$ cat src/rtl/datapath_pipe.sv
// datapath_pipe: two-stage pipelined register-bank / operand-mux / ALU datapath.
//   S1 holds the operands, which are read from the bank or the immediate.
//   S2 holds the registered ALU result and flags.
//   The ALU result is written back to the bank as the operation leaves S1.
//   The operation entering S1 on that same edge sees that result through a bypass.
// Ports:
//   clk, rst                   clock; synchronous reset, active low
//   in_valid/in_ready          upstream operation handshake
//   ra1, ra2, select_src,      operand selection (SrcB = constante when select_src)
//   constante, ULAControl      immediate operand and ALU opcode
//   wb_en, wb_addr             internal writeback of the result
//   we3, wa3, wd3              external register write port
//   out_valid/out_ready        downstream result handshake
//   ULAResult, Flag{Z,N,C,V}   registered result and flags
module datapath_pipe #(
  parameter int WIDTH = 8,
  parameter int NREGS = 8,
  parameter int AW    = $clog2(NREGS)
) (
  input  logic             clk,
  input  logic             rst,
  input  logic             in_valid,
  output logic             in_ready,
  input  logic [AW-1:0]    ra1,
  input  logic [AW-1:0]    ra2,
  input  logic             select_src,
  input  logic [WIDTH-1:0] constante,
  input  logic [2:0]       ULAControl,
  input  logic             wb_en,
  input  logic [AW-1:0]    wb_addr,
  input  logic             we3,
  input  logic [AW-1:0]    wa3,
  input  logic [WIDTH-1:0] wd3,
  output logic             out_valid,
  input  logic             out_ready,
  output logic [WIDTH-1:0] ULAResult,
  output logic             FlagZ,
  output logic             FlagN,
  output logic             FlagC,
  output logic             FlagV
);
  localparam int STAGES = 2;
  localparam int SW     = $clog2(WIDTH);
  localparam int MSB    = WIDTH - 1;

  typedef struct packed {
    logic [WIDTH-1:0] a;
    logic [WIDTH-1:0] b;
    logic [2:0]       op;
    logic             we;
    logic [AW-1:0]    wa;
  } s1_t;

  logic [NREGS-1:0][WIDTH-1:0] rf;
  logic [STAGES:1]             vld_pipe;   // [1] = S1 valid, [2] = S2 valid
  s1_t                         s1;

  logic             out_fire, s1_adv, in_fire, wb_fire;
  logic [WIDTH-1:0] op_a, op_b;
  logic [WIDTH:0]   add_s, sub_s;
  logic [WIDTH-1:0] alu_res;
  logic             alu_c, alu_v;

  assign out_valid = vld_pipe[2];
  assign out_fire  = vld_pipe[2] && out_ready;
  assign s1_adv    = vld_pipe[1] && (!vld_pipe[2] || out_fire);
  assign in_ready  = rst && (!vld_pipe[1] || s1_adv);
  assign in_fire   = in_valid && in_ready;
  assign wb_fire   = s1_adv && s1.we;

  // Operand read. A result being written back this edge is forwarded.
  // External writes are not forwarded, so a same-edge read sees the old value.
  always_comb begin
    op_a = rf[ra1];
    if (wb_fire && s1.wa == ra1) op_a = alu_res;
    op_b = rf[ra2];
    if (wb_fire && s1.wa == ra2) op_b = alu_res;
    if (select_src) op_b = constante;
  end

  always_comb begin
    add_s   = {1'b0, s1.a} + {1'b0, s1.b};
    sub_s   = {1'b0, s1.a} + {1'b0, ~s1.b} + {{WIDTH{1'b0}}, 1'b1};
    alu_res = '0;
    alu_c   = 1'b0;
    alu_v   = 1'b0;
    case (s1.op)
      3'b000: begin
        alu_res = add_s[WIDTH-1:0];
        alu_c   = add_s[WIDTH];
        alu_v   = (s1.a[MSB] == s1.b[MSB]) && (alu_res[MSB] != s1.a[MSB]);
      end
      3'b001: begin
        alu_res = sub_s[WIDTH-1:0];
        alu_c   = sub_s[WIDTH];           // 1 = no borrow
        alu_v   = (s1.a[MSB] != s1.b[MSB]) && (alu_res[MSB] != s1.a[MSB]);
      end
      3'b010:  alu_res = s1.a & s1.b;
      3'b011:  alu_res = s1.a | s1.b;
      3'b100:  alu_res = s1.a ^ s1.b;
      3'b101:  alu_res = {{(WIDTH-1){1'b0}}, ($signed(s1.a) < $signed(s1.b))};
      3'b110:  alu_res = s1.a << s1.b[SW-1:0];
      default: alu_res = s1.a >> s1.b[SW-1:0];
    endcase
  end

  always_ff @(posedge clk) begin
    if (!rst) begin
      rf        <= '0;
      vld_pipe  <= '0;
      s1        <= '0;
      ULAResult <= '0;
      FlagZ     <= 1'b0;
      FlagN     <= 1'b0;
      FlagC     <= 1'b0;
      FlagV     <= 1'b0;
    end else begin
      if (we3)     rf[wa3]   <= wd3;
      if (wb_fire) rf[s1.wa] <= alu_res;   // later assignment: writeback wins a collision
      if (in_fire) s1 <= '{a: op_a, b: op_b, op: ULAControl, we: wb_en, wa: wb_addr};
      vld_pipe[1] <= in_fire || (vld_pipe[1] && !s1_adv);
      vld_pipe[2] <= s1_adv  || (vld_pipe[2] && !out_fire);
      if (s1_adv) begin
        ULAResult <= alu_res;
        FlagZ     <= (alu_res == '0);
        FlagN     <= alu_res[MSB];
        FlagC     <= alu_c;
        FlagV     <= alu_v;
      end
    end
  end
endmodule

$ cat config.mk
export PLATFORM = ihp-sg13g2
export DESIGN_NAME = datapath_pipe
export DESIGN_NICKNAME = d
export VERILOG_FILES = /design/src/rtl/datapath_pipe.sv
export SDC_FILE = /design/constraint.sdc
export NUM_CORES = 1
export LEC_CHECK = 0
export BUFFER_PORTS_ARGS = -buffer_cell sg13g2_buf_2
export CAP_MARGIN = 30
export CORE_MARGIN = 25
export CORE_UTILIZATION = 55
export CTS_CLUSTER_DIAMETER = 100
export CTS_CLUSTER_SIZE = 4
export DETAILED_ROUTE_END_ITERATION = 10
export GPL_ROUTABILITY_DRIVEN = 1
export GPL_TIMING_DRIVEN = 0
export PLACE_DENSITY = 0.86
export REMOVE_ABC_BUFFERS = 1
export SLEW_MARGIN = 20
export SYNTH_ARGS = -nofsm -noshare
export SYNTH_HDL_FRONTEND = slang
export SYNTH_SLANG_ARGS = --single-unit
export TNS_END_PERCENT = 5
$ cat constraint.sdc
create_clock -name clk -period 3.9 [get_ports clk]
set_input_delay 0.78 -clock clk [delete_from_list [all_inputs] [get_ports clk]]
set_output_delay 0.78 -clock clk [all_outputs]
set_load 0.02 [all_outputs]
Word level (Yosys, flattened, before mapping)
Cells that the tools add are included.
{ "totals": {"wordCells": 89, "regBits": 101, "in_bits": 38} }
{ "classes": {"n_shift": 2, "reduce_logical": 23, "mux": 19, "eq_ne": 12, "n_lt_le_gt_ge": 7, "bitwise_logic": 4, "n_addsub": 3} }
{ "op_table": {"columns": ["op", "n"], "rows": [
  ["2-to-1 mux 64 bit", 3],
  ["bitwise mux 64 bit", 2],
  ["2-to-1 mux 8 bit", 7],
  ["case mux 8 bit (7 select lines)", 1],
  ["binary-select mux 8 bit (select 3 bit)", 2],
  ["demux 8 bit (select 3 bit)", 2],
  ["adder 8 x 8 -> 9 bit", 2],
  ["< comparator 3 x 4 -> 1 bit (second input constant)", 4],
  ["logical AND 1 bit", 13],
  ["adder 9 x 1 -> 9 bit (second input constant)", 1],
  ["equality test 3 bit (second input constant)", 3],
  ["AND 8 bit", 1],
  ["zero test 8 bit", 1],
  ["< comparator 8 bit", 1],
  ["inverter 8 bit", 1],
  ["OR 8 bit", 1],
  ["<< shifter 8 x 3 -> 8 bit", 1],
  ["right shift 8 x 3 -> 8 bit", 1],
  ["bitwise XOR 8 bit", 1],
  ["equality test 3 x 2 -> 1 bit (second input constant)", 2],
  ["equality test 3 bit", 2],
  ["greater-or-equal comparator 3 x 1 -> 1 bit (second input constant)", 2],
  ["zero test 1 bit", 4],
  ["logical OR 1 bit", 4],
  ["other kinds (5)", 8]
]} }

Logic depth before layout (Yosys ltp)
Gate-level depths: netlist of the first run.
{ "depth": {"word_depth": 9, "mapped_depth": 12, "depth_no_buf": 8} }

Worst setup path after synthesis of the first run
OpenSTA, ideal clock, no wires.
{ "synth_timing": {"path_type": "input to register", "from": "input port ra2[0]", "to": "register s1[12] (netlist bit)", "path_slack_ps": 1869, "stages": 7, "setup_ps": 136, "arrival_ps": 1895, "path_cell_list": "buf_1 buf_2 mux4_1 mux2_1 o21ai_1 a21o_1 a221oi_1"} }
{ "synth_via": {"elab_chain_cells": 4} }
{ "synth_lines": {"columns": ["element", "line_no", "source"], "rows": [
  ["start, declared", "25", "input logic [AW-1:0] ra2,"],
  ["binary-select mux 8 bit (select 3 bit) or equality test 3 bit (tied branches)", "76, 77", null],
  ["2-to-1 mux 8 bit (implied by the code) or logical AND 1 bit (tied branches)", "76, 77", null],
  ["2-to-1 mux 8 bit *", "77", "if (wb_fire && s1.wa == ra2) op_b = alu_res;"],
  ["2-to-1 mux 8 bit *", "78", "if (select_src) op_b = constante;"],
  ["end signal, assigned", "120", "if (in_fire) s1 <= '{a: op_a, b: op_b, op: ULAControl, we: wb_en, wa: wb_addr};"],
  ["end, declared", "56", "s1_t s1;"]
]} }
Mark *: on every way between the ends. The rest lies on a longest branch, timed or not. The select of a mux whose other input is x is not followed.
A chain may end at the register's enable or synchronous reset.

Worst setup path after layout of the first run
{ "layout_timing": {"from": "input port rst", "to": "output port in_ready"} }
{ "layout_via": {"elab_chain_cells": 1} }
{ "layout_lines": {"columns": ["element", "line_no", "source"], "rows": [
  ["start, declared", "21", "input logic rst,"],
  ["logical AND 1 bit", "67", "assign in_ready = rst && (!vld_pipe[1] || s1_adv);"],
  ["end, declared", "23", "output logic in_ready,"]
]} }
Every way passes these cells.

==> impl_metrics.env, run 1 <==
export IMPL_htreeDepth=4
export IMPL_drv_fanout=1
export IMPL_p_int_w=0.002214
export IMPL_rsz0062_at_grt="false"
export IMPL_max_slew_margin=0.7017
export IMPL_netlist_instances=999
export IMPL_wl_per_cell_um=30.61
export IMPL_endpoint_kind="primary output"
export IMPL_dieArea_sq_mm=0.04586
export IMPL_register_area_sq_mm=0.004899
export IMPL_crit_type="input pin to primary output"
export IMPL_leakagePower_nw=703.0
export IMPL_p_seq_frac=0.521
export IMPL_crit_slowest_cell="buf_1"
export IMPL_ys_top_cells_by_area="dfrbpq_1, mux2_1, mux4_1"
export IMPL_hpwlAfterDp_mm=28.16
export IMPL_synthDistinctLibCells=37
export IMPL_worstPathMaxFanout=8
export IMPL_clock_skew_ps=4.043
export IMPL_tns_ps=0
export IMPL_synth_top_area_frac=0.3306
export IMPL_max_slew_worst_pin_slew_ps=747.9
export IMPL_synth_most_common_cell="nor2_1"
export IMPL_peakVddDrop_mv=2.902
export IMPL_viasPerCell=6.881
export IMPL_num_antenna_cells=0
export IMPL_routed_wirelength_mm=36.39
export IMPL_arrival_ps=2290
export IMPL_yosys_area_top_type="dfrbpq_1"
export IMPL_antenna_found_initial=0
export IMPL_tritoncts="built"
export IMPL_root_buffer="buf_8"
export IMPL_port_buffers=51
export IMPL_seq_area_frac_synth=0.3306
export IMPL_hold_buffers=0
export IMPL_first_pass_iters=5
export IMPL_place_gp_congestion=0.4925
export IMPL_crit_chain="buf_2 > buf_1 > buf_1 > buf_1 > inv_1 > buf_1 > buf_1 > buf_1 > a21oi_1 > buf_2"
export IMPL_grt_ovfl_total=0
export IMPL_critical_path_cell_count=10
export IMPL_core_area_sq_mm=0.02660
export IMPL_cap_violations=0
export IMPL_min_period_ps=3073
export IMPL_num_vias=8182
export IMPL_fin_crit_sh=0.7879
export IMPL_syn_to_final_growth_pct=13.11
export IMPL_n_tap_cell=0
export IMPL_ys_seq_elements=100
export IMPL_yosysWarnings=1
export IMPL_cp_required_ps=3120
export IMPL_ant_nets=0
export IMPL_finalSetupViolations=0
export IMPL_status="finished, violations left"
export IMPL_synth_common_cells="nor2_1, dfrbpq_1, a21oi_1"
export IMPL_syn_area_sq_mm=0.01482
export IMPL_grt_start_max_net_pins=17
export IMPL_fillers=1368
export IMPL_rr_worst_depth=12
export IMPL_avgSynthCellArea_sq_um=14.83
export IMPL_start_util=0.5570
export IMPL_die_w_um=214.1
export IMPL_cts_setup_buffers=0
export IMPL_clk_latency_ps=300
export IMPL_clockBufferDepth=2
export IMPL_grt_pass1_wl_mm=54.43
export IMPL_grt_util_all_layers=0.1047
export IMPL_switchingPower_w=0.0005668
export IMPL_final_max_slew_viol_count=0
export IMPL_first_iter_violations=835
export IMPL_fin_nets=1217
export IMPL_cp_top_family="buffers and inverters"
export IMPL_num_rows=43
export IMPL_cp_common_cell="buf_1"
export IMPL_holdPathStages=2
export IMPL_path_clk_slew_ps=30
export IMPL_crit_buf_inv=9
export IMPL_hold_viol=0
export IMPL_critPathLaunchType="input pin"
export IMPL_hold_path_class="flop to flop"
export IMPL_p_per_area_mw_per_mm2=165.9
export IMPL_pin_count=52
export IMPL_clock_sinks=100
export IMPL_drive_gt1_frac=0.06728
export IMPL_drc=0
export IMPL_chipHeight_um=214.1
export IMPL_grt_pass1_vias=7595
export IMPL_multi_input_area_sq_mm=0.008862
export IMPL_swShare=0.2038
export IMPL_whs_ps=285.2
export IMPL_clkPwrFrac=0.342
export IMPL_cpPeakStageDelay_ps=220
export IMPL_p_comb_frac=0.138
export IMPL_fmax_mhz=325.5
export IMPL_synth_flop_cell="dfrbpq_1"
export IMPL_violations="max-fanout violations"
export IMPL_cts_resized=0
export IMPL_numCtsBuffers=17
[layer usage]
layer / up-vias / track usage / wire [um]
Metal5: - / 0 / 79
Metal4: 11 / 0.006864 / 3711
Metal3: 552 / 0.1508 / 14900
Metal2: 3749 / 0.2756 / 17700
Metal1: 3870 / - / -
[sequential cells by signal, summed over array words and instances (netlist names)]
register,cells
FlagC,1
FlagV,1
FlagZ,1
ULAResult,8
rf,64
s1,23
vld_pipe,2
[final cells by class]
cell class,instances,area share
clock buffers,17,0.04471
clock inverters,12,0.003897
inverters,23,0.007577
multi-input cells,766,0.5287
flip-flops and latches,100,0.2923
tie cells,100,0.04330
repair buffers,171,0.07956
[placed cells by master (no fill, tap or decap), types with 4 or more instances in the layout]
master and n:
xor2_1 12, inv_1 34, mux2_1 89, buf_2 51, and3_1 4, nand2_1 71, xnor2_1 6, or2_1 7
buf_1 120, nor2_1 101, a21o_1 14, nor3_1 34, nand2b_1 28, nor4_1 4, tiehi 100, mux4_1 35
nor2b_1 60, a221oi_1 18, nand3_1 42, nand4_1 5, and2_1 34, o21ai_1 82, a21oi_1 90, dfrbpq_1 100
a22oi_1 11, and4_1 5, buf_16 16
[power groups by stage]
stage                     Combinational, W  Sequential [W]  Clock [W]
after floorplan                   0.000215         0.00147          0
after global placement            0.000318         0.00148          0
after detailed placement          0.000370         0.00146          0
after CTS                         0.000373         0.00145   0.000961
after global routing              0.000409         0.00145   0.000998
final                             0.000383         0.00145   0.000950
[final timing paths]
check,slack (ps),start,end
worst max-delay path,830,rst,in_ready
worst min-delay path,290,FlagV,FlagV
worst max register to register,1330,s1[7],FlagZ
worst min register to register,290,FlagV,FlagV
[tightest hold or removal path, delay by kind of cell, from the launching register on]
kind	cells	cell delay (ps)
AOI/OAI and AO/OA	1	40
and+or+nand+nor	1	40
DFF	1	180
[logic make-up after synthesis]
kind of cell	Yosys count	synth area share
AOI/OAI and AO/OA	215	0.1430
xor gates and xnor gates	18	0.01763
buffers and inverters	132	0.07090
DFF	100	0.3306
muxes	124	0.1990
other	1	0.0004898
and+or+nand+nor	409	0.2384
[metrics by stage]
| stage | setup slack [ps] | cells | power, W | util | instance area, sq um |
|---|---|---|---|---|---|
| global placement | 37.57 | 1040 | 0.001796 | 0.5667 | 15080 |
| finish | 827.3 | 1189 | 0.002781 | 0.6300 | 16760 |
| CTS | 782.4 | 1189 | 0.002781 | 0.6300 | 16760 |
| floorplan | 1192 | 989 | 0.001688 | - | 14610 |
| detailed placement | 786.3 | 1160 | 0.001831 | 0.5994 | 15950 |
| global route | 681.6 | 1189 | 0.002856 | 0.6300 | 16760 |
Power figures use the tool's default switching activity.
==> run 2: changes to the inputs <==
--- a/config.mk
+++ b/config.mk
@@ -14,7 +14,7 @@
 export DETAILED_ROUTE_END_ITERATION = 10
 export GPL_ROUTABILITY_DRIVEN = 1
 export GPL_TIMING_DRIVEN = 0
-export PLACE_DENSITY = 0.86
+export PLACE_DENSITY = 0.89
 export REMOVE_ABC_BUFFERS = 1
 export SLEW_MARGIN = 20
 export SYNTH_ARGS = -nofsm -noshare
==> constraint.sdc (replaced) <==
create_clock -name clk -period 2.6 [get_ports clk]
set_input_delay 0.52 -clock clk [delete_from_list [all_inputs] [get_ports clk]]
set_output_delay 0.52 -clock clk [all_outputs]
set_load 0.02 [all_outputs]
==> run 2 against run 1 <==
  * The flow still finishes with violations (max-fanout violations)
  * Register-to-register slack worse by 1200 ps
  * Wire length up 1.2%
  * Via count up 1.0%
  * Cell count about the same
  * Die area unchanged
  * First-iteration DRC count up 7.2%
  * Core utilization up 0.061 points
  * Worst setup slack worse by 740 ps
  * Critical path type is now flop to flop
==> impl_metrics.env, run 2 (synthesized netlist as in run 1, its figures left out) <==
export IMPL_status="finished, violations left"
export IMPL_violations="max-fanout violations"
export IMPL_r2r_slack_ps=80
export IMPL_viasPerCell=6.958
export IMPL_arrival_ps=2690
export IMPL_top_regs="rf: 64 flops, s1: 23 flops, ULAResult: 8 flops"
export IMPL_routed_wl_metal3_mm=14.80
export IMPL_num_rows=43
export IMPL_whs_ps=293.4
export IMPL_r2r_end="FlagZ"
export IMPL_num_vias=8266
export IMPL_clockBufferDepth=2
export IMPL_tritoncts="built"
export IMPL_pin_count=52
export IMPL_crit_type="flop to flop"
export IMPL_multi_input_area_sq_mm=0.008876
export IMPL_fin_crit_sh=0.9678
export IMPL_path_clk_slew_ps=30
export IMPL_clk_latency_ps=300
export IMPL_fmax_mhz=397.4
export IMPL_place_inst=1159
export IMPL_finalSetupViolations=0
export IMPL_final_cells=1188
export IMPL_r2r_start="s1[8]"
export IMPL_max_slew_worst_pin_slew_ps=746.1
export IMPL_root_buffer="buf_8"
export IMPL_register_area_sq_mm=0.004899
export IMPL_grt_pass1_vias=7598
export IMPL_chipHeight_um=214.1
export IMPL_endpoint_kind="flop"
export IMPL_rsz0062_at_grt="false"
export IMPL_clock_skew_ps=6.580
export IMPL_grt_util_all_layers=0.1062
export IMPL_utilization=0.6306
export IMPL_antenna_found_initial=0
export IMPL_largest_register="rf"
export IMPL_hold_start="FlagV"
export IMPL_drc=0
export IMPL_grt_start_max_net_pins=17
export IMPL_final_max_slew_viol_count=0
export IMPL_top_layer_used="Metal5"
export IMPL_cp_required_ps=2770
export IMPL_htreeDepth=4
export IMPL_place_gp_congestion=0.4888
export IMPL_wl_metal4_mm=4.093
export IMPL_wl_per_cell_um=31.01
export IMPL_die_w_um=214.1
export IMPL_largest_register_ff_count=64
export IMPL_dieArea_sq_mm=0.04586
export IMPL_rr_worst_depth=13
export IMPL_p_per_area_mw_per_mm2=249.0
export IMPL_hold_path_class="flop to flop"
export IMPL_worstPathMaxFanout=8
export IMPL_start_util=0.5570
export IMPL_final_common_cell="buf_1"
export IMPL_first_pass_iters=5
export IMPL_first_iter_violations=895
export IMPL_fin_nets=1216
export IMPL_fillers=1358
export IMPL_grt_ovfl_total=0
export IMPL_clock_sinks=100
export IMPL_grt_pass1_wl_mm=55.21
export IMPL_final_cell_mix="buf_1, nor2_1, dfrbpq_1, tiehi, a21oi_1"
export IMPL_ant_nets=0
export IMPL_hold_path_end="FlagV"
export IMPL_holdPathStages=2
export IMPL_hold_viol=0
export IMPL_metal2_length_mm=17.82
export IMPL_n_tap_cell=0
export IMPL_hpwlAfterDp_mm=28.42
export IMPL_port_buffers=51
export IMPL_peakVddDrop_mv=8.409
export IMPL_critPathLaunchType="flop"
export IMPL_drv_fanout=1
export IMPL_num_antenna_cells=0
export IMPL_routed_wirelength_mm=36.84
export IMPL_cap_violations=0
export IMPL_place_ws_ps=-356.5
export IMPL_drive_gt1_frac=0.07323
export IMPL_min_period_ps=2516
export IMPL_core_area_sq_mm=0.02660
export IMPL_max_slew_margin=0.7024
export IMPL_syn_to_final_growth_pct=13.22
export IMPL_worst_slack_ps=83.60
export IMPL_numCtsBuffers=17
export IMPL_leakagePower_nw=707.5
## run 2: changes by cell type in the layout (fill, tap and decap cells not counted)
cell | previous run | this run
buf_1 | 120 | 114
buf_2 | 51 | 56
nand2_1 | 71 | 70
nand2_2 | 0 | 1
nor4_1 | 4 | 3
nor4_2 | 2 | 3
## run 2: report_power, final
group          total, W  internal, W  switching [W]
clock network   0.00143     0.000936       0.000489
logic          0.000578     0.000240       0.000338
registers       0.00217      0.00215      0.0000281
## run 2: metrics by stage
step / total power [W] / setup TNS, ps / cell area [sq um]
final: 0.004178 / 0 / 16780
after global placement: 0.002692 / -24210 / 15080
after detailed placement: 0.002747 / -3917 / 15940
after floorplan: 0.002532 / 0 / 14610
after CTS: 0.004170 / 0 / 16760
after global routing: 0.004285 / 0 / 16780
## run 2: worst max path at each step
stage	start	end	slack [ps]	cells past startpoint
6_report	s1[8]	FlagZ	80	13
5_1_grt	s1[8]	rf[40]	2	13
4_1_cts	s1[8]	FlagZ	30	12
3_5_place_dp	rst	s1[0]	-360	15
3_3_place_gp	rst	s1[14]	-1030	6
2_1_floorplan	rst	s1[12]	150	5
## run 2: final cells by class
| type | instances | share of cell area |
|---|---|---|
| multi-input combinational | 766 | 0.5290 |
| sequential | 100 | 0.2920 |
| timing repair buffer | 170 | 0.07959 |
| clock buffer | 17 | 0.04466 |
| tie | 100 | 0.04326 |
| inverter | 23 | 0.007570 |
| clock inverter | 12 | 0.003893 |
## run 2: what timing repair did
action | in CTS | in global routing
setup endpoints to repair | 5 | 24
hold endpoints to repair | 0 | 0
resized for setup | 1 | 6
hold buffers | 0 | 0
pin swaps | 0 | 1
setup buffers | 0 | 0
## run 2: metal layers
metal,GRT usage,vias up
Metal5,0,-
Metal3,0.1505,594
Metal1,-,3871
Metal4,0.01315,17
Metal2,0.2765,3784
## run 2: worst max-delay path: stages, from the launching register on
cell and delay, ps:
dfrbpq_1 180, buf_1 180, buf_1 180, buf_1 170, buf_2 190, mux2_1 200, mux2_1 120, a22oi_1 90
nand3_1 110, a221oi_1 240, buf_1 250, and4_1 210, nand3_1 150, o21ai_1 130
==> run 3: changes to the inputs <==
--- a/config.mk
+++ b/config.mk
@@ -5,7 +5,7 @@
 export SDC_FILE = /design/constraint.sdc
 export NUM_CORES = 1
 export LEC_CHECK = 0
-export BUFFER_PORTS_ARGS = -buffer_cell sg13g2_buf_2
+export BUFFER_PORTS_ARGS = -buffer_cell sg13g2_buf_4
 export CAP_MARGIN = 30
 export CORE_MARGIN = 25
 export CORE_UTILIZATION = 55
==> run 3 against run 2 <==
  * Core utilization rose by 1.1 points
  * The run still ends with max-fanout violations unresolved
  * Worst setup slack improved by 27 ps
  * Critical path depth fell by 1
  * Largest power group unchanged
  * Critical path type unchanged
==> impl_metrics.env, run 3 (synthesized netlist as in run 1, its figures left out) <==
export IMPL_wl_per_cell_um=31.16
export IMPL_p_per_area_mw_per_mm2=246.6
export IMPL_wl_metal4_mm=4.103
export IMPL_arrival_ps=2660
export IMPL_grt_pass1_vias=7568
export IMPL_cpPeakStageDelay_ps=420
export IMPL_fillers=1329
export IMPL_dieArea_sq_mm=0.04586
export IMPL_start_util=0.5570
export IMPL_grt_start_max_net_pins=17
export IMPL_finalSetupViolations=0
export IMPL_min_period_ps=2489
export IMPL_clock_skew_ps=3.934
export IMPL_holdPathStages=2
export IMPL_place_gp_congestion=0.4890
export IMPL_grt_util_all_layers=0.1076
export IMPL_r2r_start="s1[7]"
export IMPL_root_buffer="buf_8"
export IMPL_crit_slowest_cell="a221oi_1"
export IMPL_place_inst=1158
export IMPL_critPathLaunchType="flop"
export IMPL_cp_common_cell="buf_1"
export IMPL_worstPathMaxFanout=8
export IMPL_n_tap_cell=0
export IMPL_violations="max-fanout violations"
export IMPL_max_slew_margin=0.6968
export IMPL_num_antenna_cells=0
export IMPL_final_max_slew_viol_count=0
export IMPL_cap_violations=0
export IMPL_register_area_sq_mm=0.004899
export IMPL_fmax_mhz=401.7
export IMPL_max_slew_worst_pin_slew_ps=760.3
export IMPL_rr_worst_depth=12
export IMPL_multi_input_area_sq_mm=0.008862
export IMPL_grt_pass1_wl_mm=55.58
export IMPL_routed_wl_metal3_mm=14.89
export IMPL_clockBufferDepth=2
export IMPL_ant_nets=0
export IMPL_pin_count=52
export IMPL_tritoncts="built"
export IMPL_fin_crit_sh=0.9575
export IMPL_port_buffers=51
export IMPL_htreeDepth=4
export IMPL_leakagePower_nw=696.5
export IMPL_hpwlAfterDp_mm=28.70
export IMPL_hold_start="FlagV"
export IMPL_cp_startpoint="s1[7]"
export IMPL_viasPerCell=6.883
export IMPL_utilization=0.6414
export IMPL_top_layer_used="Metal5"
export IMPL_endpoint_kind="flop"
export IMPL_crit_type="flop to flop"
export IMPL_r2r_slack_ps=110
export IMPL_first_iter_violations=745
export IMPL_die_w_um=214.1
export IMPL_chipHeight_um=214.1
export IMPL_first_pass_iters=4
export IMPL_drive_gt1_frac=0.07221
export IMPL_worst_slack_ps=110.6
export IMPL_drv_fanout=1
export IMPL_antenna_found_initial=0
export IMPL_path_clk_slew_ps=30
export IMPL_final_cells=1191
export IMPL_routed_wirelength_mm=37.12
export IMPL_hold_path_end="FlagV"
export IMPL_top_regs="rf: 64 flops, s1: 23 flops, ULAResult: 8 flops"
export IMPL_num_rows=43
export IMPL_clk_latency_ps=300
export IMPL_status="finished, violations left"
export IMPL_final_cell_mix="buf_1, nor2_1, dfrbpq_1, tiehi, a21oi_1"
export IMPL_grt_ovfl_total=0
export IMPL_largest_register_ff_count=64
export IMPL_clock_sinks=100
export IMPL_cp_required_ps=2770
export IMPL_peakVddDrop_mv=4.317
export IMPL_hold_path_class="flop to flop"
export IMPL_core_area_sq_mm=0.02660
export IMPL_syn_to_final_growth_pct=15.16
export IMPL_r2r_end="FlagZ"
export IMPL_drc=0
export IMPL_place_ws_ps=-268.1
export IMPL_final_common_cell="buf_1"
export IMPL_tns_ps=0
export IMPL_metal2_length_mm=18.04
export IMPL_fin_nets=1219
export IMPL_largest_register="rf"
export IMPL_hold_viol=0
export IMPL_crit_chain="buf_1 > buf_1 > buf_2 > nand2_1 > o21ai_1 > a221oi_1 > a221oi_1 > nor2_2 > mux2_1 > buf_1 > or4_1 > o21ai_1"
export IMPL_num_vias=8198
export IMPL_numCtsBuffers=17
-- run 3: how the worst max path moves through the flow --
stage / slack, ps / endpoint / cells after the start
finish: 110 / FlagZ / 12
global route: -7 / rf[55] / 12
CTS: 20 / rf[55] / 11
detailed placement: -270 / s1[1] / 14
global placement: -780 / s1[14] / 6
floorplan: 150 / s1[12] / 5
-- run 3: metrics by stage --
stage          total power, W  hold slack [ps]  instance area (sq um)
6_report             0.004207            287.7                  17060
5_1_grt              0.004320            322.2                  17060
4_1_cts              0.004200            296.8                  17030
3_5_place_dp         0.002767            287.2                  16210
3_3_place_gp         0.002709            284.9                  15350
2_1_floorplan        0.002532            285.7                  14610
-- run 3: metal layers --
layer,vias to the layer above,GRT usage
Metal1,3891,-
Metal2,3705,0.2771
Metal3,592,0.1532
Metal4,10,0.01566
Metal5,-,0
-- run 3: power breakdown --
| part | switching, W | total (W) | internal, W |
|---|---|---|---|
| clock | 0.000498 | 0.00143 | 0.000936 |
| sequential | 0.0000272 | 0.00217 | 0.00215 |
| combinational | 0.000340 | 0.000600 | 0.000259 |
-- run 3: layout make-up --
class / instances / area share
Multi-Input combinational cell: 766 / 0.5193
Clock buffer: 17 / 0.04391
Sequential cell: 100 / 0.2871
Tie cell: 100 / 0.04253
Clock inverter: 12 / 0.003828
Timing Repair Buffer: 173 / 0.09591
Inverter: 23 / 0.007443
-- run 3: what timing repair did --
item	in CTS	in global routing
resized for setup	1	3
setup buffers	0	4
hold buffers	0	0
pin swaps	0	4
endpoints found under the setup margin	1	24
-- run 3: critical path: cells and delay by family, from the launching register on --
kind	cells	cell delay [ps]
simple gates	3	490
flops	1	170
buf+inv	4	650
mux	1	220
compound gates	4	830
